==> config.mk <==
export PLATFORM = ihp-sg13g2
export DESIGN_NAME = arp_wavetable_ctrl_flat
export DESIGN_NICKNAME = d
export VERILOG_FILES = /design/src/rtl/arp_wavetable_ctrl_if.sv /design/src/rtl/arp_wavetable_ctrl.sv /design/src/flat_wrapper.sv
export SDC_FILE = /design/constraint.sdc
export NUM_CORES = 1
export LEC_CHECK = 0
export BUFFER_PORTS_ARGS = -buffer_cell sg13g2_buf_4
export CORE_UTILIZATION = 33
export CTS_CLUSTER_SIZE = 6
export DETAILED_ROUTE_END_ITERATION = 6
export GPL_ROUTABILITY_DRIVEN = 0
export PLACE_DENSITY = 0.5
export SYNTH_ARGS = -nofsm -noshare
export SYNTH_HDL_FRONTEND = slang
export SYNTH_SLANG_ARGS = --single-unit
export TNS_END_PERCENT = 20
==> constraint.sdc <==
create_clock -name CLK100MHZ -period 5.5 [get_ports CLK100MHZ]
set_input_delay 0.275 -clock CLK100MHZ [delete_from_list [all_inputs] [get_ports CLK100MHZ]]
set_output_delay 0.275 -clock CLK100MHZ [all_outputs]
set_load 0.01 [all_outputs]
==> src/rtl/arp_wavetable_ctrl_if.sv <==
// Control bus of the wavetable sequencer: arpeggiator button and pitch switches in,
// BRAM read address, sample strobe and note/mode status out.
interface arp_wavetable_ctrl_if #(
    parameter int unsigned ADDR_W = 8
);
    logic              arp_toggle;
    logic [7:0]        sw;
    logic [ADDR_W-1:0] addra;
    logic              sample_stb;
    logic [1:0]        note_idx;
    logic              arp_on;

    modport master (
        output arp_toggle,
        output sw,
        input  addra,
        input  sample_stb,
        input  note_idx,
        input  arp_on
    );

    modport slave (
        input  arp_toggle,
        input  sw,
        output addra,
        output sample_stb,
        output note_idx,
        output arp_on
    );
endinterface

==> src/rtl/arp_wavetable_ctrl.sv <==
// Wavetable address sequencer with optional arpeggiator (root/M3/P5/octave chord notes).
// Define ARP_UPDOWN_EN for a ping-pong arpeggio instead of an ascending wrap.
module arp_wavetable_ctrl #(
    parameter int unsigned ADDR_W      = 8,
    parameter int unsigned BASE_OFFSET = 261,
    parameter int unsigned NOTE_HOLD   = 50_000_000,
    parameter int unsigned DIV_W       = 13
) (
    input logic                  CLK100MHZ,
    input logic                  RST,
    arp_wavetable_ctrl_if.slave  bus
);

    localparam int unsigned HoldW = $clog2(NOTE_HOLD);

    typedef enum logic [0:0] {StRoot, StArp} mode_e;

    mode_e              mode_q, mode_d;
    logic [1:0]         note_q, note_d;
    logic [HoldW-1:0]   hold_q, hold_d;
    logic [DIV_W-1:0]   div_q, div_d;
    logic [DIV_W-1:0]   period_q, period_d;
    logic [ADDR_W-1:0]  addr_q, addr_d;
    logic               stb_q, stb_d;
`ifdef ARP_UPDOWN_EN
    logic               dir_down_q, dir_down_d;
`endif

    logic [10:0]        base_p;
    logic [8:0]         k_mult;
    logic [18:0]        prod;
    logic [DIV_W-1:0]   period_next;
    logic               wrap;
    logic               hold_tc;

    // Chord ratios in Q8: 1, 4/5, 2/3, 1/2 of the period (frequency up by 5/4, 3/2, 2).
    always_comb begin
        unique case (note_q)
            2'd0:    k_mult = 9'd256;
            2'd1:    k_mult = 9'd205;
            2'd2:    k_mult = 9'd171;
            default: k_mult = 9'd128;
        endcase
    end

    assign base_p      = 11'((BASE_OFFSET + 32'(bus.sw)) << 1);
    assign prod        = 19'(base_p) * 19'(k_mult);
    assign period_next = DIV_W'(prod >> 8);
    assign wrap        = (div_q == period_q - DIV_W'(1));
    assign hold_tc     = (hold_q == HoldW'(NOTE_HOLD - 1));

    always_comb begin
        div_d    = wrap ? '0 : div_q + DIV_W'(1);
        addr_d   = wrap ? addr_q + ADDR_W'(1) : addr_q;
        // Latching only at wrap keeps the step in progress at its original length.
        period_d = wrap ? period_next : period_q;
        stb_d    = wrap;

        mode_d   = mode_q;
        note_d   = note_q;
        hold_d   = '0;
`ifdef ARP_UPDOWN_EN
        dir_down_d = dir_down_q;
`endif

        unique case (mode_q)
            StRoot: begin
                note_d = 2'd0;
                if (bus.arp_toggle) begin
                    mode_d = StArp;
`ifdef ARP_UPDOWN_EN
                    dir_down_d = 1'b0;
`endif
                end
            end
            StArp: begin
                if (bus.arp_toggle) begin
                    mode_d = StRoot;
                    note_d = 2'd0;
`ifdef ARP_UPDOWN_EN
                    dir_down_d = 1'b0;
`endif
                end else if (hold_tc) begin
`ifdef ARP_UPDOWN_EN
                    if (!dir_down_q) begin
                        if (note_q == 2'd3) begin
                            note_d     = 2'd2;
                            dir_down_d = 1'b1;
                        end else begin
                            note_d = note_q + 2'd1;
                        end
                    end else begin
                        if (note_q == 2'd0) begin
                            note_d     = 2'd1;
                            dir_down_d = 1'b0;
                        end else begin
                            note_d = note_q - 2'd1;
                        end
                    end
`else
                    note_d = note_q + 2'd1;
`endif
                end else begin
                    hold_d = hold_q + HoldW'(1);
                end
            end
            default: mode_d = StRoot;
        endcase
    end

    always_ff @(posedge CLK100MHZ) begin
        if (RST) begin
            mode_q     <= StRoot;
            note_q     <= 2'd0;
            hold_q     <= '0;
            div_q      <= '0;
            period_q   <= DIV_W'(2 * BASE_OFFSET);
            addr_q     <= '0;
            stb_q      <= 1'b0;
`ifdef ARP_UPDOWN_EN
            dir_down_q <= 1'b0;
`endif
        end else begin
            mode_q     <= mode_d;
            note_q     <= note_d;
            hold_q     <= hold_d;
            div_q      <= div_d;
            period_q   <= period_d;
            addr_q     <= addr_d;
            stb_q      <= stb_d;
`ifdef ARP_UPDOWN_EN
            dir_down_q <= dir_down_d;
`endif
        end
    end

    assign bus.addra      = addr_q;
    assign bus.sample_stb = stb_q;
    assign bus.note_idx   = note_q;
    assign bus.arp_on     = (mode_q == StArp);

endmodule

==> src/flat_wrapper.sv <==
// flat-port wrapper written by rule: the top's interface ports become plain ports
module arp_wavetable_ctrl_flat 
#(
    parameter int unsigned ADDR_W      = 8,
    parameter int unsigned BASE_OFFSET = 261,
    parameter int unsigned NOTE_HOLD   = 50_000_000,
    parameter int unsigned DIV_W       = 13
)
  (CLK100MHZ, RST, bus_arp_toggle, bus_sw, bus_addra, bus_sample_stb, bus_note_idx, bus_arp_on);
  arp_wavetable_ctrl_if #(.ADDR_W(ADDR_W)) bus_i ();
  input logic CLK100MHZ;
  input logic RST;
  input wire logic [$bits(bus_i.arp_toggle)-1:0] bus_arp_toggle;
  input wire logic [$bits(bus_i.sw)-1:0] bus_sw;
  output wire logic [$bits(bus_i.addra)-1:0] bus_addra;
  output wire logic [$bits(bus_i.sample_stb)-1:0] bus_sample_stb;
  output wire logic [$bits(bus_i.note_idx)-1:0] bus_note_idx;
  output wire logic [$bits(bus_i.arp_on)-1:0] bus_arp_on;
  assign bus_i.arp_toggle = bus_arp_toggle;
  assign bus_i.sw = bus_sw;
  assign bus_addra = bus_i.addra;
  assign bus_sample_stb = bus_i.sample_stb;
  assign bus_note_idx = bus_i.note_idx;
  assign bus_arp_on = bus_i.arp_on;
  arp_wavetable_ctrl #(.ADDR_W(ADDR_W), .BASE_OFFSET(BASE_OFFSET), .NOTE_HOLD(NOTE_HOLD), .DIV_W(DIV_W)) u_core (.CLK100MHZ(CLK100MHZ), .RST(RST), .bus(bus_i));
endmodule
==> summary.txt, run 1 <==
Floorplanning
  • Die area: 46300 um2
  • Initial Util: 33.6%
  • Die Y: 215 um
  • IO Count: 23
  • FP Rows: 47
  • Core Region: 31900 um2
  • Tapcells: 0
  • Die Wd: 215 um

Synth
  • Synth cell types: 36
  • Multiplexer area fraction after synthesis: 1.35%
  • Largest family of logic cells by synthesized area: simple AND/OR/NAND/NOR gates
  • Simple-Gate Fraction of Synth Area: 31.7%
  • Post-synth top area cell: dfrbpq_1
  • Yosys reg bits: 62
  • Seq/Total Area, Yosys: 28.4%
  • Mapped cell area: roughly 11000 um2
  • Synth Instances: between 800 and 900
  • Mean area per synthesized cell: 12.8 um2
  • Top cells by count, synth: nor2_1, nand2_1, dfrbpq_1, xnor2_1, o21ai_1
  • Cell with the most instances after synthesis: nor2_1
  • YS warnings: 1
  • Share of the synthesized area in the top cell type: between 20% and 30%
  • Cells taking the most area after synthesis: dfrbpq_1, nor2_1, xnor2_1, xor2_1, o21ai_1
  • Post-synthesis xor/xnor area fraction: between 10% and 20%
  • Compound-Gate Fraction of Synth Area: approximately 17%
  • Ys flop type: dfrbpq_1

Clock tree
  • Sink Count: 62
  • Clk pin slew, worst setup/hold paths: 0.03 ns
  • Post-CTS Setup Repair Bufs: 0
  • CTS Root Cell: buf_8
  • Hold-fix buffers, CTS: 0
  • TritonCTS clock tree: done
  • H-tree levels: 4
  • Buffer depth of the longest clock path: 2
  • Worst skew pair latency: 0.30 ns
  • CTS buffer count: 17
  • CTS resizes: 0

Power and ir drop
  • Sw Share: between 10% and 20%
  • Comb power frac: under 10%
  • NetSw: 238 uW
  • Sequential share of power: 46.3%
  • Pwr Density: around 110 nW/um2
  • Worst vdd ir: 3.72 mV
  • Int Pwr: 1080 uW
  • Pleak: 1.28 uW
  • Clk pwr share: 45.5%

Placed design
  • Inst Count DP: 908
  • Port bufs: 22
  • DP HPWL: approximately 17000 um

Min path
  • Min-Delay Path Class: input port to flop
  • Hold path cells: 2

Outcome
  • Status: complete, but fails checks
  • Violated checks: fanout limit

Drt
  • Vias: 5748
  • Routed length per instance: ~23 um
  • Routed vias/inst: a little over 6
  • First-pass iteration count of the detailed router: 4
  • Routed Antenna Nets: 0
  • Initial drt markers: between 200 and 300
  • Total Wirelength: 21500 um
  • DRC: 0

STA
  • Fin crit share: 57.0%
  • Slew @ Worst Pin: 0.625 ns
  • Final Slew Violations: 0
  • Relative slew margins: about three quarters
  • Endpoints failing setup: 0
  • Max-fanout violation count: 1
  • Post-layout min period: 3.14 ns
  • Fmax: 0.319 GHz
  • RSZ-0062 raised after global routing: no
  • Setup Skew: 0.00856 ns
  • Final TNS setup: 0 ns
  • Fin. Hold Viols: 0
  • Hold WS: 0.116 ns

Setup path
  • Critical path class: flop to flop
  • Critical Path, Cell by Cell: buf_1, nor2b_1, buf_1, buf_1, buf_1, and2_1, a221oi_1, a21oi_1, o21ai_1, nor2_1, a221oi_1, or2_1, o21ai_1, a221oi_1, a21o_2, mux2_1, o21ai_1, nor2b_1
  • Worst r2r src: u_core.bus.note_idx[1]$_SDFFE_PP0P_
  • CP endpoint kind: flop
  • End of the critical path: u_core.period_q[4]$_SDFFE_PP0P_
  • Required time of the worst setup path: about 5.7 ns
  • CP most frequent cell: buf_1
  • Critical path's largest stage delay: 0.26 ns
  • Worst R2R Path Depth: 18
  • Startpoint Class: flop
  • CP max stage cell: o21ai_1
  • R2r endpoint: u_core.period_q[4]$_SDFFE_PP0P_
  • Critical path arrival: 3.31 ns
  • Worst reg2reg setup slack: 2.36 ns
  • Critical path startpoint: u_core.bus.note_idx[1]$_SDFFE_PP0P_
  • CP max FO: 8

Layout
  • Share of cells above drive strength 1: ~5.0%
  • Synth-to-layout area growth: 12.0%
  • Final net count: between 900 and 1k
  • Finished Layout Cells: 927
  • Antenna cells: 0

Global route
  • Initial antenna violation count: 0
  • Largest net degree at the start of global routing: 17
  • GRT overflow: 0
  • First-pass GRT wire length: 35100 um
  • Number of global-route vias before repair: 5748
  • All-layer global routing usage: 6.45%

Flow run
  • Max-cap check violation count: 0
[critical path, delay by kind of cell (launching register included)]
kind,cells,cell delay (ns)
AOI/OAI and AO/OA,8,1.42
buffers and inverters,4,0.67
and+or+nand+nor,5,0.52
DFF,1,0.22
muxes,1,0.16
[registers in the layout, indices dropped and copies added, names as in the netlist]
register,count
u_core.bus.sample_stb,1
u_core.div_q,13
u_core.bus.note_idx,2
u_core.bus.arp_on,1
u_core.period_q,11
u_core.hold_q,26
u_core.bus.addra,8
[stage by stage]
step / instance area, um2 / total power (uW) / setup WS, ns / utilization (%)
final: 12000 / 1320 / 2.36 / 37.6
after global routing: 12000 / 1370 / 2.07 / 37.6
after CTS: 12000 / 1340 / 2.42 / 37.6
after detailed placement: 11200 / 725 / 2.13 / 35.2
after global placement: 11200 / 727 / 2.18 / 35.2
after floorplan: 11200 / 703 / 2.91 / -
[cells in the final DEF (no fill, tap or decap), types with 41 or more instances in the layout]
cell and instances:
a21oi_1 53, buf_1 57, dfrbpq_1 62, nand2_1 70
nor2_1 133, o21ai_1 58, tiehi 62, xnor2_1 61
xor2_1 41
[area by class of cell]
cell class / instances / area (um2)
Clock buffer: 17 / 749
Clock inverter: 2 / 10.9
Fill cell: 2130 / 19900
Inverter: 23 / 125
Multi-Input combinational cell: 682 / 6890
Sequential cell: 62 / 3040
Tie cell: 62 / 450
Timing Repair Buffer: 79 / 733
[power by group through the flow]
stage,combinational [uW],sequential [uW],clock (uW)
floorplan,85.8,617,0
global placement,109,618,0
detailed placement,107,618,0
CTS,107,613,619
global route,121,613,639
finish,108,613,602
[per-layer routing]
metal   wire, um  vias to the layer above  track usage (%)
Metal2     11100                     2578             15.6
Metal1         -                     3031                -
Metal4       762                        0            0.209
Metal3      9710                      139             10.5
Metal5         0                        -                0
[logic make-up after synthesis]
family | after synthesis
buffers and inverters | 94
AOI/OAI and AO/OA | 178
muxes | 8
and+or+nand+nor | 394
DFF | 62
xor gates and xnor gates | 102
other | 1
[worst min path at each step]
| stage | startpoint | to |
|---|---|---|
| 2_1_floorplan | u_core.hold_q[0]$_SDFF_PP0_ | u_core.hold_q[0]$_SDFF_PP0_ |
| 3_3_place_gp | u_core.period_q[5]$_SDFFE_PP0P_ | u_core.period_q[5]$_SDFFE_PP0P_ |
| 3_5_place_dp | u_core.period_q[5]$_SDFFE_PP0P_ | u_core.period_q[5]$_SDFFE_PP0P_ |
| 4_1_cts | RST | u_core.period_q[10]$_SDFFE_PP0P_ |
| 5_1_grt | RST | u_core.period_q[10]$_SDFFE_PP0P_ |
| 6_report | RST | u_core.period_q[10]$_SDFFE_PP0P_ |
Power figures use the tool's default switching activity.
==> run 2: changes to the inputs <==
Settings changed: PLACE_DENSITY 0.5 to 0.51.
Clock period 5.5 ns to 2.8 ns, I/O delays scaled along.
==> run 2 against run 1 <==
The run still ends with fanout limit unresolved. Global-route usage is essentially flat. Clock power grew 94%. Sequential share of layout area shrank 1.3 points. Combinational power grew 120%. Clock skew grew 0.0018 ns. Critical path depth shrank 1. Maximum frequency grew 22%. Setup slack lost 2.1 ns. Cell area grew 5.5%. Highest routed layer unchanged.
==> summary.txt, run 2 (synthesis gave the netlist of run 1 again) <==
Setup path
  • CP max stage cell: dfrbpq_1
  • Required time of the worst setup path: 2.97 ns
  • Critical Path, Cell by Cell: buf_8, nor2b_2, buf_2, a21oi_1, xnor2_1, nand3_1, and4_1, or3_1, a21o_1, a221oi_1, o21ai_1, buf_2, a221oi_1, a21o_2, mux2_1, o21ai_1, nor2b_1
  • Critical path's largest stage delay: 0.24 ns
  • Buf+Inv Stages, Crit Path: 3
  • Startpoint Class: flop
  • CP endpoint kind: flop
  • Worst R2R Path Depth: 17
  • Crit path max-delay family: compound AO/OA/AOI/OAI gates
  • CP max FO: 7
  • Critical path class: flop to flop
  • Crit path depth: 17
  • Critical path arrival: 2.73 ns

Drt
  • DRC: 0
  • Routed length per instance: 21.5 um
  • Metal2 WL: around 11000 um
  • First-pass iteration count of the detailed router: 4
  • WL Metal4: 529 um
  • Total Wirelength: 21600 um
  • Vias: 5870
  • Initial drt markers: between 300 and 400
  • Routed wl Metal3: between 9000 and 10000 um
  • Highest metal layer with signal wires: Metal4
  • Routed Antenna Nets: 0
  • Routed vias/inst: roughly 6

Power and ir drop
  • Worst vdd ir: 5.50 mV
  • Pleak: 1.25 uW
  • Pwr Density: 206 nW/um2

STA
  • Max-fanout violation count: 1
  • Relative slew margins: a little under nine tenths
  • Final TNS setup: 0 ns
  • Fin. Hold Viols: 0
  • Fin crit share: 91.6%
  • Final Slew Violations: 0
  • Fmax: 0.390 GHz
  • Endpoints failing setup: 0
  • Post-layout min period: 2.57 ns
  • Slew @ Worst Pin: ~0.38 ns
  • Setup Skew: between 0.01 and 0.015 ns
  • Setup WS post-layout: 0.235 ns

Clock tree
  • Buffer depth of the longest clock path: 2
  • Clk pin slew, worst setup/hold paths: ~0.030 ns
  • CTS buffer count: 17
  • H-tree levels: 4
  • Hold-fix buffers, CTS: 0
  • CTS Root Cell: buf_8
  • TritonCTS clock tree: done
  • Worst skew pair latency: 0.30 ns
  • Sink Count: between 60 and 70

Layout
  • Share of cells above drive strength 1: 6.86%
  • Most common cell after layout, fill and taps aside: nor2_1
  • Antenna cells: 0
  • Top Registers: u_core.hold_q: 26 flops, u_core.div_q: 13 flops, u_core.period_q: 11 flops
  • Synth-to-layout area growth: 18.2%
  • Final net count: about 1.0k
  • Flip-flop count of the largest register after layout: 26
  • Fin area: 12700 um2
  • Most frequent cells in the layout: nor2_1, buf_1, nand2_1, dfrbpq_1, tiehi
  • Biggest register: u_core.hold_q

Global route
  • Number of global-route vias before repair: approximately 6.0k
  • Initial antenna violation count: 0
  • First-pass GRT wire length: 35400 um
  • GRT overflow: 0
  • All-layer global routing usage: under 10%
  • Largest net degree at the start of global routing: 17

Placed design
  • DP Area: 11900 um2
  • DP HPWL: between 15000 and 20000 um
  • Place WS: 0.113 ns
  • Port bufs: 22

Floorplanning
  • Tapcells: 0
  • Initial Util: 33.6%
  • IO Count: 23
  • Core Region: roughly 32000 um2
  • Die area: ~46000 um2
  • Die Wd: 215 um
  • FP Rows: 47
  • Die Y: 215 um

Outcome
  • Status: complete, but fails checks
  • Violated checks: fanout limit

Flow run
  • Max-cap check violation count: 0

Min path
  • Min-Delay Path Class: input port to flop
  • Hold path cells: 3
## run 2: cell types whose count changed in the layout (fill, tap and decap cells not counted), sizes merged
| cell | change |
|---|---|
| buf | +79 |
## run 2: metrics by stage
| stage | hold slack [ns] | cells | total power (uW) | util (%) |
|---|---|---|---|---|
| after CTS | 0.0184 | 1003 | 2630 | 39.6 |
| after global placement | 0.308 | 984 | 1450 | 37.2 |
| after detailed placement | 0.314 | 984 | 1440 | 37.2 |
| after global routing | 0.0208 | 1006 | 2700 | 39.7 |
| final | 0.0402 | 1006 | 2610 | 39.7 |
| after floorplan | 0.254 | 900 | 1380 | - |
## run 2: area by class of cell
| cell class | count | area (um2) |
|---|---|---|
| multi-input cells | 682 | 6900 |
| fillers | 2087 | 19200 |
| clock buffers | 17 | 749 |
| repair buffers | 158 | 1390 |
| clock inverters | 2 | 10.9 |
| flip-flops and latches | 62 | 3040 |
| tie cells | 62 | 450 |
| inverters | 23 | 125 |
## run 2: report_power, final
group          switching (uW)  total [uW]  internal (uW)
Combinational             145         235           89.8
Sequential               4.17        1200           1200
Clock                     317        1170            855
## run 2: final timing paths
path	startpoint	to	slack, ns
worst max register to register	u_core.bus.note_idx[0]$_SDFFE_PP0P_	u_core.period_q[4]$_SDFFE_PP0P_	0.23
worst min register to register	u_core.hold_q[0]$_SDFF_PP0_	u_core.hold_q[0]$_SDFF_PP0_	0.32
worst max-delay path	u_core.bus.note_idx[0]$_SDFFE_PP0P_	u_core.period_q[4]$_SDFFE_PP0P_	0.23
worst min-delay path	bus_arp_toggle	u_core.bus.arp_on$_SDFF_PP0_	0.04
## run 2: worst min-delay path, stage by stage
cell	delay (ns)
buf_4	0.06
xnor2_1	0.06
nor2_1	0.03
## run 2: timing repair
action | 4_1_cts | 5_1_grt
setup buffers | 0 | 3
endpoints found under the setup margin | 0 | 6
resized for setup | 0 | 5
## run 2: per-layer routing
| metal | GRT usage, % | vias to the layer above |
|---|---|---|
| Metal1 | - | 3181 |
| Metal2 | 15.3 | 2601 |
| Metal3 | 10.9 | 88 |
| Metal4 | 0 | 0 |
| Metal5 | 0 | - |
==> run 3: changes to the inputs <==
Settings changed: PLACE_DENSITY 0.51 to 0.5.
Clock period 2.8 ns to 3.2 ns, I/O delays scaled along.
==> run 3 against run 2 <==
The flow still finishes with violations (fanout limit). Global-route usage about the same. Sequential share of layout area up 1.1 points. Cell area down 4.5%. Setup slack better by 0.15 ns. Critical path type unchanged. Maximum frequency down 8.9%. Sequential power down 12%.
==> summary.txt, run 3 (synthesis gave the netlist of run 1 again) <==
Setup path
  • CP max stage cell: nor2b_1
  • Critical Path, Cell by Cell: nor2b_1, nor2_1, a221oi_1, a21o_1, a22oi_1, or3_1, a21o_1, a221oi_1, o21ai_1, a221oi_1, a21o_2, mux2_1, o21ai_1, nor2b_1
  • Critical path arrival: 2.98 ns
  • CP endpoint kind: flop
  • Startpoint Class: flop
  • Critical path class: flop to flop
  • CP most frequent cell: a221oi_1
  • Required time of the worst setup path: 3.36 ns
  • CP max FO: 8
  • Critical path's largest stage delay: 0.39 ns

Clock tree
  • Sink Count: 62
  • Worst skew pair latency: 0.29 ns
  • CTS buffer count: 17
  • Post-CTS Setup Repair Bufs: 0
  • Hold-fix buffers, CTS: 0
  • Clk pin slew, worst setup/hold paths: ~0.03 ns
  • CTS resizes: 0
  • CTS Root Cell: buf_8
  • Buffer depth of the longest clock path: 2
  • H-tree levels: 4
  • TritonCTS clock tree: done

Layout
  • Most frequent cells in the layout: nor2_1, nand2_1, buf_1, dfrbpq_1, tiehi
  • Synth-to-layout area growth: 12.9%
  • Fin area: 12100 um2
  • Biggest register: u_core.hold_q
  • Flip-flop count of the largest register after layout: 26
  • Top Registers: u_core.hold_q: 26 flops, u_core.div_q: 13 flops, u_core.period_q: 11 flops
  • Final net count: 950
  • Share of cells above drive strength 1: about 5.3%
  • Most common cell after layout, fill and taps aside: nor2_1
  • Antenna cells: 0

Drt
  • Vias: 5782
  • Total Wirelength: around 22000 um
  • Routed length per instance: 23.0 um
  • Initial drt markers: 333
  • DRC: 0
  • First-pass iteration count of the detailed router: 5
  • Routed vias/inst: 6.16
  • Routed Antenna Nets: 0

Power and ir drop
  • Sequential share of power: 46.3%
  • Pwr Density: 188 nW/um2
  • Sw Share: 18.0%
  • Clk pwr share: 45.4%
  • Comb power frac: 8.4%
  • Int Pwr: 1870 uW
  • Worst vdd ir: 10.0 mV
  • Pleak: 1.28 uW
  • NetSw: 411 uW

Global route
  • First-pass GRT wire length: 35000 um
  • Largest net degree at the start of global routing: 17
  • All-layer global routing usage: 6.38%
  • Initial antenna violation count: 0
  • GRT overflow: 0
  • Number of global-route vias before repair: 5798

STA
  • Fin crit share: ~88%
  • Post-layout min period: roughly 2.8 ns
  • Final TNS setup: 0 ns
  • Hold WS: 0.0709 ns
  • Fmax: 0.355 GHz
  • Relative slew margins: around 84%
  • Fin. Hold Viols: 0
  • Max-fanout violation count: 1
  • Slew @ Worst Pin: 0.411 ns
  • Final Slew Violations: 0
  • Endpoints failing setup: 0
  • Setup Skew: between 0.005 and 0.006 ns
  • RSZ-0062 raised after global routing: no

Floorplanning
  • Tapcells: 0
  • Die area: 46300 um2
  • Initial Util: between 30 and 40%
  • Core Region: around 32000 um2
  • FP Rows: 47
  • Die Y: 215 um
  • IO Count: 23
  • Die Wd: between 200 and 250 um

Placed design
  • DP Area: 11300 um2
  • DP HPWL: around 17000 um
  • Port bufs: 22

Flow run
  • Max-cap check violation count: 0

Outcome
  • Status: complete, but fails checks
  • Violated checks: fanout limit

Min path
  • Min-Delay Path Class: input port to flop
-- run 3: cell count changes in the layout (fill, tap and decap cells not counted) --
cell     delta
buf_8       -1
buf_4       -4
buf_1      -50
buf_2      -12
nor2b_1     +1
nor2b_2     -1
nor3_2      -1
nor3_1      +1
-- run 3: final timing paths --
kind | startpoint | to | slack (ns) | depth (start not counted)
setup / recovery | u_core.bus.note_idx[1]$_SDFFE_PP0P_ | u_core.period_q[4]$_SDFFE_PP0P_ | 0.39 | 14
setup reg to reg | u_core.bus.note_idx[1]$_SDFFE_PP0P_ | u_core.period_q[4]$_SDFFE_PP0P_ | 0.39 | 14
hold reg to reg | u_core.hold_q[0]$_SDFF_PP0_ | u_core.hold_q[0]$_SDFF_PP0_ | 0.31 | 1
hold / removal | bus_arp_toggle | u_core.bus.arp_on$_SDFF_PP0_ | 0.07 | 3
-- run 3: through the flow --
stage | utilization, % | worst slack [ns] | std cells | total power [uW]
floorplan | - | 0.726 | 900 | 1210
global placement | 35.5 | 0.299 | 920 | 1250
detailed placement | 35.5 | 0.296 | 920 | 1250
CTS | 37.9 | 0.433 | 939 | 2300
global route | 37.9 | 0.132 | 939 | 2350
finish | 37.9 | 0.386 | 939 | 2280
-- run 3: area by class of cell --
type	instances	area, um2
Multi-Input combinational cell	682	6890
Clock buffer	17	749
Inverter	23	125
Tie cell	62	450
Clock inverter	2	10.9
Timing Repair Buffer	91	833
Sequential cell	62	3040
Fill cell	2085	19800
-- run 3: power groups by stage --
stage               clock network [uW]  logic [uW]  registers (uW)
floorplan                            0         147            1060
global placement                     0         190            1060
detailed placement                   0         188            1060
CTS                               1050         188            1050
global route                      1090         211            1050
finish                            1030         191            1050
-- run 3: per-layer routing --
metal / track usage, % / vias to the layer above / wire length, um
Metal1: - / 3050 / -
Metal2: 15.2 / 2573 / 10700
Metal3: 10.5 / 159 / 9810
Metal4: 0.238 / 0 / 1100
Metal5: 0 / - / 0
-- run 3: critical path: cells and delay by family, from the launching register on --
kind	cells	cell delay, ns
AO/OA/AOI/OAI	9	1.46
flip-flops	1	0.25
AND/OR/NAND/NOR	4	0.81
multiplexers	1	0.16
